--- src/rtl/matrix_operand_loader.sv ---
// Collects a 32-beat frame (16 A elements then 16 B elements, row-major) into two
// 4x4 operand matrices and presents them to the multiplier with a valid/ready hold.
module matrix_operand_loader #(
    parameter int w = 32
) (
    input  logic                          clk,
    input  logic                          rst_n,
    input  logic signed [w-1:0]           in_data,
    input  logic                          in_valid,
    input  logic                          in_sof,
    output logic                          in_ready,
    output logic signed [0:3][0:3][w-1:0] A,
    output logic signed [0:3][0:3][w-1:0] B,
    output logic                          out_valid,
    input  logic                          out_ready,
    output logic                          frame_err
);

    typedef enum logic [1:0] {
        LOAD_A,
        LOAD_B,
        HOLD
    } state_t;

    state_t                    state_q;
    logic [3:0]                idx_q;
    logic [0:3][0:3][w-1:0]    a_q;
    logic [0:3][0:3][w-1:0]    b_q;
    logic                      out_valid_q;
    logic                      frame_err_q;
    logic [1:0]                rst_sync_q;
    logic                      rst_core_n;
    logic                      accept;

    // Assertion is immediate; release reaches the core two edges later, so no
    // beat can be taken in the cycle rst_n is released.
    always_ff @(posedge clk or negedge rst_n) begin
        if (!rst_n) begin
            rst_sync_q <= '0;
        end else begin
            rst_sync_q <= {rst_sync_q[0], 1'b1};
        end
    end

    assign rst_core_n = rst_sync_q[1];

    assign in_ready = (state_q != HOLD);
    assign accept   = in_valid && in_ready;

    always_ff @(posedge clk or negedge rst_core_n) begin
        if (!rst_core_n) begin
            state_q     <= LOAD_A;
            idx_q       <= '0;
            a_q         <= '0;
            b_q         <= '0;
            out_valid_q <= 1'b0;
            frame_err_q <= 1'b0;
        end else begin
            frame_err_q <= 1'b0;
            case (state_q)
                LOAD_A: begin
                    if (accept) begin
                        if (idx_q == 4'd0 && !in_sof) begin
                            frame_err_q <= 1'b1;
                        end else if (idx_q != 4'd0 && in_sof) begin
                            frame_err_q <= 1'b1;
                            a_q[0][0]   <= in_data;
                            idx_q       <= 4'd1;
                        end else begin
                            a_q[idx_q[3:2]][idx_q[1:0]] <= in_data;
                            if (idx_q == 4'd15) begin
                                state_q <= LOAD_B;
                                idx_q   <= '0;
                            end else begin
                                idx_q <= idx_q + 4'd1;
                            end
                        end
                    end
                end
                LOAD_B: begin
                    if (accept) begin
                        // A start-of-frame mid-B abandons the partial frame and restarts A.
                        if (in_sof) begin
                            frame_err_q <= 1'b1;
                            a_q[0][0]   <= in_data;
                            idx_q       <= 4'd1;
                            state_q     <= LOAD_A;
                        end else begin
                            b_q[idx_q[3:2]][idx_q[1:0]] <= in_data;
                            if (idx_q == 4'd15) begin
                                state_q     <= HOLD;
                                idx_q       <= '0;
                                out_valid_q <= 1'b1;
                            end else begin
                                idx_q <= idx_q + 4'd1;
                            end
                        end
                    end
                end
                HOLD: begin
                    if (out_valid_q && out_ready) begin
                        out_valid_q <= 1'b0;
                        state_q     <= LOAD_A;
                    end
                end
                default: begin
                    state_q     <= LOAD_A;
                    idx_q       <= '0;
                    out_valid_q <= 1'b0;
                end
            endcase
        end
    end

    assign A         = a_q;
    assign B         = b_q;
    assign out_valid = out_valid_q;
    assign frame_err = frame_err_q;

endmodule

--- config.mk ---
export PLATFORM = asap7
export DESIGN_NAME = matrix_operand_loader
export DESIGN_NICKNAME = d
export VERILOG_FILES = /design/src/rtl/matrix_operand_loader.sv
export SDC_FILE = /design/constraint.sdc
export NUM_CORES = 1
export LEC_CHECK = 0
export ABC_AREA = 1
export BUFFER_PORTS_ARGS = -buffer_cell BUFx4_ASAP7_75t_R
export CORE_MARGIN = 2
export CORE_UTILIZATION = 57
export CORNER = WC
export DETAILED_ROUTE_END_ITERATION = 16
export GPL_TIMING_DRIVEN = 0
export PLACE_DENSITY = 0.91
export SLEW_MARGIN = 30
export SYNTH_ARGS = -nofsm -noshare
export SYNTH_HDL_FRONTEND = slang
export SYNTH_SLANG_ARGS = --single-unit
--- constraint.sdc ---
# times in ps, capacitances in fF
create_clock -name clk -period 6990 [get_ports clk]
set_input_delay 349.5 -clock clk [delete_from_list [all_inputs] [get_ports clk]]
set_output_delay 349.5 -clock clk [all_outputs]
set_load 5 [all_outputs]
Word-level counts from Yosys, hierarchy flattened:

Cells that the tools add are included.

* input bits: 37
* register bits: 1034

* bitwise logic cells: 7
* eq/ne operators: 14
* add/subtract/negate cells: 1
* order comparisons: 4
* reduce and logical (&&, ||, !) cells: 17
* muxes and demuxes: 40

Operators with widths (count)
* $bwmux 512: 2
* $mux 512: 2
* $mux 480: 1
* $demux 128 s2: 1
* $mux 128: 1
* $mux 32: 4
* $demux 32 s2: 1
* $pmux 32 s2: 1
* $mux 4: 6
* $ne 2x2->1 const B: 10
* $mux 2: 8
* $pmux 4 s3: 1
* $reduce_and 5->1: 2
* $mux 1: 9
* $reduce_and 4->1: 2
* $reduce_and 7->1: 1
* $ge 3x3->1 const B: 2
* $logic_and 1x1->1: 6
* $lt 3x1->1 const B: 2
* $not 2->3: 2
* $pmux 2 s3: 1
* $not 1->1: 5
* $add 4x1->4 const B: 1
* $eq 4x4->1 const B: 1
* 11 further kinds: 11

Depth between registers and ports, before layout:

Gate-level depths: netlist of the first run.

* depth in word-level cells: 12
* mapped depth: 11

Worst setup path before layout of the first run:

OpenSTA, ideal clock, no wires.

* kind: input port to flip-flop
* start: in in_valid
* end: reg a_q (netlist bit A[419])
* stages: 10
* arrival time: 666.7 ps
* library setup time: 36.9 ps
* setup slack: 6286.5 ps
* path through: INVx1 > NOR2x1 > INVx1 > NOR3x1 > INVx2 > BUFx3 > BUFx4f > BUFx3 > OAI21x1 > NAND2x1

* word-level cells in the longest chain between the ends: 2

RTL lines
* start: declaration: RTL line 9 `input logic in_valid,`
* $logic_and 1x1->1: RTL line 48 `assign accept = in_valid && in_ready;`
* $reduce_and 4->1 (no source line)
* end signal: indexed assignment: RTL line 70 `a_q[idx_q[3:2]][idx_q[1:0]] <= in_data;`
* end: declaration: RTL line 27 `logic [0:3][0:3][w-1:0] a_q;`

No other way between the ends.
A chain may end at the register's enable or synchronous reset.

Worst setup path after layout of the first run:

* start: reg state_q[1]
* end: out in_ready

* word-level cells in the longest chain between the ends: 1

RTL lines
* start: declaration: RTL line 25 `state_t state_q;`
* start signal: assignment: RTL line 52 `state_q <= LOAD_A;`
* start signal: assignment: RTL line 72 `state_q <= LOAD_B;`
* start signal: assignment: RTL line 87 `state_q <= LOAD_A;`
* $ne 2x2->1: RTL line 47 `assign in_ready = (state_q != HOLD);`
* end: declaration: RTL line 11 `output logic in_ready,`

No other way between the ends.

==> results.md, run 1 <==
- WL per Instance: 3.401 um
- Status: complete, no violations
- I/O Pins: 1064
- Worst min path class: reg2reg
- Highest routed layer: M7
- Setup crit end kind: primary output
- Seq/Total Area, Yosys: 52.10%
- Clock slew at reported path FFs: 25 ps
- Data required time of the worst path: 6641 ps
- Antenna-violating nets left: 0
- RSZ-0062 raised after global routing: no
- Worst stage delay on the critical path: 127 ps
- Leak: 11.17 uW
- CTS tree: built
- Core footprint: 1301 sq um
- CP delay by family, top: flip-flops
- Vias in the first global route: 51290
- Final period util: 11.20%
- Drt via density: 7.523
- Logic pwr share: 48.4%
- Maximum clock path buffer count: 3
- Mapped Area: 752.4 sq um
- Yosys warns: 1
- CP bufs+invs: 2
- Cells after Synth: 5180
- Initial Util: 57.82%
- Final wirelength: 26320 um
- Post-synthesis adder-cell area fraction: 0%
- Placed inst area: 926.0 sq um
- HPWL Detailed: 20790 um
- Max Cap Viol: 0
- Asr flop ratio synth: 100.0%
- Slowest CP cell: DFFASRHQNx1
- Fin. max-slew vios: 0
- Maximum vdd drop: 0.3447 mV
- Wire length on M4: 5712 um
- Largest family of logic cells by synthesized area: simple AND/OR/NAND/NOR gates
- Gr usage total: 18.76%
- Num rows: 133
- I/O Buffers: 1031
- Clock group share of total power: 21.8%
- Crit-path cells: INVx2 > NAND2x1 > BUFx4
- Post-cts resize count: 0
- Placed cells: 7625
- M3 wire len: 12030 um
- Clk root buf: BUFx8
- Die height: 40.33 um
- Synth-to-layout area growth: 26.58%
- Clk sinks: 1034
- Slew of the pin with the lowest slew margin: 219.4 ps
- Worst Path Max Fanout: 7
- Share of layout cells above drive strength 1: 21.95%
- Post-Layout Cell Count: 7740
- XOR/XNOR share of the synthesized area: 0%
- WP data arrival: 434 ps
- Slew headroom: 31.43%
- Routed vias: 58230
- Setup TNS: 0 ps
- Post-synthesis simple-gate area fraction: 23.47%
- RePlAce Congestion: 0.6537
- First-pass GRT wire length: 36000 um
- Fin nets: 7399
- Fmax: 1277 MHz
- Pin count of the biggest net entering global routing: 30
- Setup violations, final: 0
- Power share of the sequential group: 29.7%
- Power, Total: 478.4 uW
- Inserted Diodes: 0
- Worst Skew: 28.48 ps
- Int Pwr: 255.0 uW
- Die area: 1627 sq um
- Hold Vio Cnt, Final: 0
- Worst Path Class, Setup: reg2out
- Netlist cell types: 23
- First DRT Iteration DRCs: 1687
- H-tree lvl count: 2
- Die width: 40.33 um
- Wl on M2: 6483 um
- Grt total ovfl: 0
- Final instance area: 952.4 sq um
- Startpoint types: flop
- DRC: 0
- Hold buffers post-CTS: 0
- Num CTS Buffers: 56
- Post-synthesis register bit count: 1034
- Final min period: 783.0 ps
- Compound-Gate Fraction of Synth Area: 14.02%
- DRT Pass-1 Iters: 6
- Syn Area/Cell: 0.1452 sq um
- Top_reg_cell synth: DFFASRHQNx1
- Sw power: 212.3 uW
- Pwr/cell area: 502.4 nW/um^2
- Worst-Skew Late Latency: 172 ps
- Setup repair bufs after CTS: 0
- Switching share of power: 44.38%
## synthesized netlist by cell type, types with 5 or more instances
master,count,area [sq um]
DFFASRHQNx1,1034,392.0
BUFx3,35,3.062
OA21x2,5,0.5103
BUFx2,363,26.46
INVx1,1085,47.46
NAND3x1,480,76.98
AO21x1,546,47.76
BUFx4f,10,1.166
AND3x1,8,0.6998
OAI21x1,486,56.69
NAND2x1,500,43.74
NAND2x2,11,1.604
NOR2x1,597,52.23
## power by group through the flow
| stage | Combinational [uW] | Sequential, uW | Clock [uW] |
|---|---|---|---|
| 4_1_cts | 230 | 142 | 103 |
| 6_report | 232 | 142 | 104 |
| 3_5_place_dp | 229 | 144 | 0 |
| 3_3_place_gp | 224 | 147 | 0 |
| 5_1_grt | 238 | 143 | 107 |
| 2_1_floorplan | 152 | 146 | 0 |
## kinds of logic (layout without fill, tap and decap cells)
group	Yosys count	after routing
AOI/OAI and AO/OA	1041	1041
buffers and inverters	1496	2689
DFF	1034	1034
other	1	1035
and+or+nand+nor	1608	1608
## layout by cell type, fill, tap and decap left out, drive strengths merged
| cell type | instances |
|---|---|
| BUF | 1585 |
| INV | 1100 |
| TIEHI | 1035 |
| DFFASRHQN | 1034 |
| NOR2 | 597 |
| AO21 | 546 |
| NAND2 | 511 |
| OAI21 | 486 |
| NAND3 | 480 |
| AND3 | 8 |
| OA21 | 5 |
| AND2 | 4 |
| CKINVDC | 4 |
| NOR3 | 3 |
| AOI21 | 2 |
| OR3 | 2 |
| AND4 | 2 |
| AO22 | 1 |
| OAI22 | 1 |
| OR4 | 1 |
## layout make-up
| cell class | instances | area [sq um] |
|---|---|---|
| flip-flops and latches | 1034 | 392.0 |
| fillers | 5130 | 348.8 |
| multi-input cells | 2649 | 282.0 |
| repair buffers | 1090 | 120.0 |
| inverters | 1088 | 47.69 |
| tie cells | 1035 | 45.27 |
| plain buffers | 408 | 30.69 |
| clock buffers | 87 | 22.26 |
| well taps | 333 | 9.710 |
| clock inverters | 16 | 2.741 |
## sequential cells by signal (all words and copies together) (netlist names)
name / flops
A: 512
B: 512
frame_err: 1
idx_q: 4
out_valid: 1
rst_sync_q: 2
state_q: 2
## through the flow
step           utilization [%]  hold WS, ps  setup WS [ps]
4_1_cts                  73.09        71.55           6196
3_5_place_dp             71.17        71.65           6131
3_3_place_gp             70.13        69.62          447.6
5_1_grt                  73.19        72.66           6184
6_report                 73.19        71.25           6207
2_1_floorplan                -        67.23           1804
## routing by layer
layer | vias to the layer above | GRT usage, %
M7 | - | 0.2830
M6 | 6 | 0.01126
M5 | 34 | 8.289
M4 | 894 | 12.88
M3 | 6867 | 36.02
M2 | 31470 | 36.07
M1 | 18960 | -
## final timing paths
path | slack (ps) | start | cells after the start | to
hold / removal | 71 | rst_sync_q[0] | 1 | rst_sync_q[1]
hold reg to reg | 71 | rst_sync_q[0] | 1 | rst_sync_q[1]
min in group asynchronous | 87 | rst_sync_q[1] | 1 | B[94]
max in group asynchronous | 6327 | rst_sync_q[1] | 12 | A[257]
setup / recovery | 6207 | state_q[1] | 3 | in_ready
setup reg to reg | 6327 | rst_sync_q[1] | 12 | A[257]
Note: power is estimated with default switching activity, not from simulation.
==> run 2, diff against run 1 <==
--- a/config.mk
+++ b/config.mk
@@ -8,11 +8,11 @@
 export ABC_AREA = 1
 export BUFFER_PORTS_ARGS = -buffer_cell BUFx4_ASAP7_75t_R
 export CORE_MARGIN = 2
-export CORE_UTILIZATION = 57
+export CORE_UTILIZATION = 52
 export CORNER = WC
 export DETAILED_ROUTE_END_ITERATION = 16
 export GPL_TIMING_DRIVEN = 0
-export PLACE_DENSITY = 0.91
+export PLACE_DENSITY = 0.88
 export SLEW_MARGIN = 30
 export SYNTH_ARGS = -nofsm -noshare
 export SYNTH_HDL_FRONTEND = slang
==> constraint.sdc (replaced) <==
# times in ps, capacitances in fF
create_clock -name clk -period 688 [get_ports clk]
set_input_delay 34.4 -clock clk [delete_from_list [all_inputs] [get_ports clk]]
set_output_delay 34.4 -clock clk [all_outputs]
set_load 5 [all_outputs]
==> results.md, run 2 (same netlist as run 1, synthesis figures left out) <==
- Num CTS Buffers: 58
- I/O Buffers: 1031
- Gr usage total: 17.30%
- Inserted Diodes: 0
- Die height: 42.04 um
- I/O Pins: 1064
- Grt total ovfl: 0
- Placed cells: 7611
- Setup TNS: 0 ps
- Share of layout cells above drive strength 1: 22.95%
- Launch point of the worst reg-to-reg path: rst_sync_q[1]
- Wl on M2: 6629 um
- CP delay by family, top: buffers and inverters
- Setup violations, final: 0
- Worst setup path startpoint: rst_sync_q[1]
- Most used cell, CP: BUFx24
- Final period util: 99.79%
- Final wirelength: 26560 um
- Worst Path Max Fanout: 191
- First DRT Iteration DRCs: 1441
- M2 GRT Util: 33.84%
- H-tree lvl count: 2
- Maximum clock path buffer count: 3
- Die area: 1767 sq um
- Num rows: 140
- DRT Pass-1 Iters: 4
- Status: finished with violations
- Fin nets: 7492
- M3 wire len: 11790 um
- Worst min path class: in2reg
- Commonest non-fill, non-tap cell in the layout: INVx1
- GR peak layer: M2
- Fill cells: 6072
- Startpoint types: flop
- Wire length on M4: 6272 um
- Setup crit end kind: asynchronous set/reset pin
- Fmax: 1457 MHz
- Initial Util: 52.43%
- Fin. max-slew vios: 48
- Slew headroom: -17.04%
- CTS tree: built
- DRC: 0
- Routed vias: 58050
- Final instance area: 956.6 sq um
- Data required time of the worst path: 876 ps
- Synth-to-layout area growth: 27.15%
- WL per Instance: 3.381 um
- Post-Layout Cell Count: 7854
- Slew of the pin with the lowest slew margin: 374.5 ps
- Vias in the first global route: 50790
- Crit-path cells: CKINVDCx20 > BUFx24 > BUFx24 > BUFx24 > BUFx24
- Multi-input logic area: 282.2 sq um
- HPWL Detailed: 20330 um
- Placed inst area: 918.8 sq um
- RePlAce Congestion: 0.6489
- Worst Skew: 26.72 ps
- Leak: 11.17 uW
- Hold Path Origin: in_data[25]
- Pin count of the biggest net entering global routing: 108
- Failing checks: slew limit
- RSZ-0062 raised after global routing: no
- GR M3 Demand/Resource: 32.28%
- Sequential cell area: 392.0 sq um
- Antenna-violating nets left: 0
- Worst-Skew Late Latency: 169 ps
- Maximum vdd drop: 5.767 mV
- Power, Total: 4771 uW
- Pwr/cell area: 4987 nW/um^2
- Worst Path Class, Setup: reg2async
- Clock slew at reported path FFs: 26 ps
- Drt via density: 7.392
- M4 Usage GRT: 13.51%
- Worst stage delay on the critical path: 162 ps
- Slowest CP cell: DFFASRHQNx1
- Die width: 42.04 um
- Core footprint: 1435 sq um
- Minimum hold slack: 14.91 ps
- Max Cap Viol: 0
- CP bufs+invs: 5
- Commonest cells after routing, fill and taps aside: 1084 x INVx1, 1035 x TIEHIx1, 1034 x DFFASRHQNx1
- Final min period: 686.6 ps
- Clk sinks: 1034
- Hold Vio Cnt, Final: 0
- First-pass GRT wire length: 36070 um
- WP data arrival: 875 ps
- Clk root buf: BUFx8
-- run 2: metal layers --
layer	vias up	share of wire [%]
M1	19150	-
M4	875	24
M3	6738	44
M5	31	6.8
M7	-	0
M6	0	0.20
M2	31270	25
-- run 2: area by class of cell --
| type | instances | share of cell area [%] |
|---|---|---|
| sequential | 1034 | 40.97 |
| tie | 1035 | 4.732 |
| clock buffer | 86 | 2.344 |
| multi-input combinational | 2649 | 29.50 |
| tap | 351 | 1.070 |
| inverter | 1088 | 5.033 |
| clock inverter | 22 | 0.4130 |
| buffer | 408 | 3.208 |
| timing repair buffer | 1181 | 12.73 |
-- run 2: worst paths after layout --
check                           endpoint  slack (ps)  cells after the start
min in group asynchronous  rst_sync_q[1]          21                      8
max in group clk                  A[426]          32                     10
hold / removal                    A[441]          15                      5
hold reg to reg            rst_sync_q[1]          60                      1
setup / recovery                  B[327]           1                      5
setup reg to reg                  B[327]           1                      5
-- run 2: through the flow --
stage                     util, %  worst slack, ps
after global routing        66.66            14.42
final                       66.66            1.430
after CTS                   66.51            13.97
after floorplan                 -            30.30
after global placement      63.65           -395.3
after detailed placement    64.03            36.24
-- run 2: where the power goes --
group	leakage, uW	internal, uW	switching [uW]
combinational	8.67	697	1560
clock	0.528	561	523
sequential	1.97	1340	77.7
-- run 2: worst min-delay path: cells and delay by family --
family / cells / cell delay, ps
and+or+nand+nor: 2 / 49
buffers and inverters: 3 / 121
-- run 2: repair_timing --
item,4_1_cts,5_1_grt
hold buffers,125,0
endpoints found under the hold margin,176,0
setup buffers,0,3
gates resized for setup,0,1
setup endpoints to repair,0,179
==> run 3, diff against run 2 <==
--- a/config.mk
+++ b/config.mk
@@ -7,12 +7,14 @@
 export LEC_CHECK = 0
 export ABC_AREA = 1
 export BUFFER_PORTS_ARGS = -buffer_cell BUFx4_ASAP7_75t_R
+export CELL_PAD_IN_SITES_DETAIL_PLACEMENT = 1
+export CELL_PAD_IN_SITES_GLOBAL_PLACEMENT = 1
 export CORE_MARGIN = 2
-export CORE_UTILIZATION = 52
+export CORE_UTILIZATION = 41
 export CORNER = WC
 export DETAILED_ROUTE_END_ITERATION = 16
 export GPL_TIMING_DRIVEN = 0
-export PLACE_DENSITY = 0.88
+export PLACE_DENSITY = 0.87
 export SLEW_MARGIN = 30
 export SYNTH_ARGS = -nofsm -noshare
 export SYNTH_HDL_FRONTEND = slang
==> results.md, run 3 (same netlist as run 1, synthesis figures left out) <==
- Worst-Skew Late Latency: 136 ps
- I/O Buffers: 1031
- Final wirelength: 28080 um
- Crit-path cells: CKINVDCx20 > BUFx24 > BUFx24 > BUFx24 > BUFx24 > BUFx24
- Int Pwr: 2822 uW
- Grt total ovfl: 0
- Data required time of the worst path: 846 ps
- Maximum vdd drop: 4.417 mV
- Pwr/cell area: 5185 nW/um^2
- DRC: 0
- Status: finished with violations
- Inserted Diodes: 0
- First-pass GRT wire length: 38140 um
- HPWL Detailed: 21370 um
- Fin worst setup slack: -15.18 ps
- Slew headroom: 5.792%
- Sw power: 2171 uW
- Commonest cells after routing, fill and taps aside: 1084 x INVx1, 1035 x TIEHIx1, 1034 x DFFASRHQNx1
- WL per Instance: 3.562 um
- Worst Skew: 15.26 ps
- Most used cell, CP: BUFx24
- Routed vias: 57640
- Hold Vio Cnt, Final: 0
- I/O Pins: 1064
- CP bufs+invs: 6
- Synth-to-layout area growth: 28.29%
- Critical path capture point: B[328]
- Worst Reg-to-Reg Cells: 6
- Die width: 46.84 um
- Fill cells: 12150
- Die area: 2194 sq um
- Switching share of power: 43.38%
- Core footprint: 1824 sq um
- Post-cts resize count: 0
- Power, Total: 5005 uW
- WP data arrival: 861 ps
- Failing checks: setup timing
- GR M3 Demand/Resource: 28.22%
- Placed cells: 7657
- Die height: 46.84 um
- Clk sinks: 1034
- Maximum clock path buffer count: 3
- Initial Util: 41.24%
- R2R Setup Slk: -15 ps
- Worst setup path startpoint: rst_sync_q[1]
- Wire length on M4: 4905 um
- Fin nets: 7477
- Setup crit end kind: asynchronous set/reset pin
- Slew of the pin with the lowest slew margin: 301.5 ps
- Slowest CP cell: DFFASRHQNx1
- Drt via density: 7.312
- DRT Pass-1 Iters: 4
- Leak: 11.35 uW
- Commonest non-fill, non-tap cell in the layout: INVx1
- CP delay by family, top: buffers and inverters
- M3 wire len: 12850 um
- Startpoint types: flop
- Worst stage delay on the critical path: 161 ps
- Clock group share of total power: 26.0%
- Logic pwr share: 45.5%
- M2 GRT Util: 29.85%
- Gr usage total: 14.70%
- Num CTS Buffers: 59
- Fmax: 1422 MHz
- M4 Usage GRT: 9.153%
- Final period util: 102.2%
- Wl on M2: 8479 um
- H-tree lvl count: 2
- GR peak layer: M2
- CTS tree: built
- Setup violations, final: 60
- First DRT Iteration DRCs: 1279
- Minimum hold slack: 24.57 ps
- Final min period: 703.2 ps
- Clk root buf: BUFx16f
- Worst Path Max Fanout: 96
- Vias in the first global route: 52260
- Post-Layout Cell Count: 7884
- Worst Path Class, Setup: reg2async
- Num rows: 158
- RR Endpoint: B[328]
- Fin. max-slew vios: 0
- Max Cap Viol: 0
- RePlAce Congestion: 0.6125
- Clock slew at reported path FFs: 23 ps
- RSZ-0062 raised after global routing: no
- Worst min path class: in2reg
- Power share of the sequential group: 28.5%
- Pin count of the biggest net entering global routing: 148
- Antenna-violating nets left: 0
- WP depth: 6
- Hold Path Origin: in_sof
- Launch point of the worst reg-to-reg path: rst_sync_q[1]
- Share of layout cells above drive strength 1: 22.78%
[run 3: changes by cell type in the layout (fill, tap and decap cells not counted), sizes merged]
| cell | before | now |
|---|---|---|
| BUF | 1675 | 1661 |
| INV | 1103 | 1102 |
[run 3: metrics by stage]
step / worst slack [ps] / area, sq um / TNS, ps / util, %
4_1_cts: 3.299 / 961.8 / 0 / 52.72
2_1_floorplan: 30.30 / 797.9 / 0 / -
3_3_place_gp: -455.3 / 914.7 / -242398 / 50.13
6_report: -15.18 / 965.2 / -567.7 / 52.90
5_1_grt: 4.248 / 965.2 / 0 / 52.90
3_5_place_dp: -14.49 / 920.6 / -971.1 / 50.46
[run 3: worst min path at each step]
stage | endpoint | slack (ps) | cells after the start
floorplan | rst_sync_q[0] | 6 | 0
global placement | rst_sync_q[1] | 34 | 1
detailed placement | rst_sync_q[1] | 34 | 1
CTS | A[32] | 8 | 5
global route | A[32] | 12 | 5
finish | out_valid | 25 | 5
[run 3: cell type report]
| type | instances | area (sq um) | area share [%] |
|---|---|---|---|
| buffer | 408 | 30.69 | 3.180 |
| clock buffer | 88 | 29.93 | 3.101 |
| clock inverter | 21 | 3.339 | 0.3459 |
| inverter | 1088 | 48.14 | 4.988 |
| multi-input combinational | 2649 | 282.0 | 29.22 |
| sequential | 1034 | 392.0 | 40.61 |
| tap | 396 | 11.55 | 1.196 |
| tie | 1035 | 45.27 | 4.690 |
| timing repair buffer | 1165 | 122.3 | 12.67 |
[run 3: metal layers]
metal,vias to the layer above,part of all wire [%]
M7,-,0
M6,2,0.057
M5,20,6.5
M4,808,17
M3,5157,46
M2,32540,30
M1,19120,-
[run 3: power by group through the flow]
| stage | combinational (uW) | sequential (uW) | clock, uW |
|---|---|---|---|
| 5_1_grt | 2360 | 1440 | 1340 |
| 3_3_place_gp | 2220 | 1450 | 0 |
| 2_1_floorplan | 1500 | 1440 | 0 |
| 4_1_cts | 2270 | 1430 | 1300 |
| 6_report | 2280 | 1430 | 1300 |
| 3_5_place_dp | 2250 | 1450 | 0 |
[run 3: repair_timing]
action / 4_1_cts / 5_1_grt
gates cloned: 3 / 3
setup buffers: 0 / 3
endpoints found under the hold margin: 169 / 0
hold buffers: 102 / 0
setup endpoints to repair: 96 / 214
[run 3: worst min-delay path: cells and delay by family]
| kind | cells | cell delay (ps) |
|---|---|---|
| and+or+nand+nor | 1 | 13 |
| AOI/OAI and AO/OA | 2 | 55 |
| buffers and inverters | 2 | 74 |
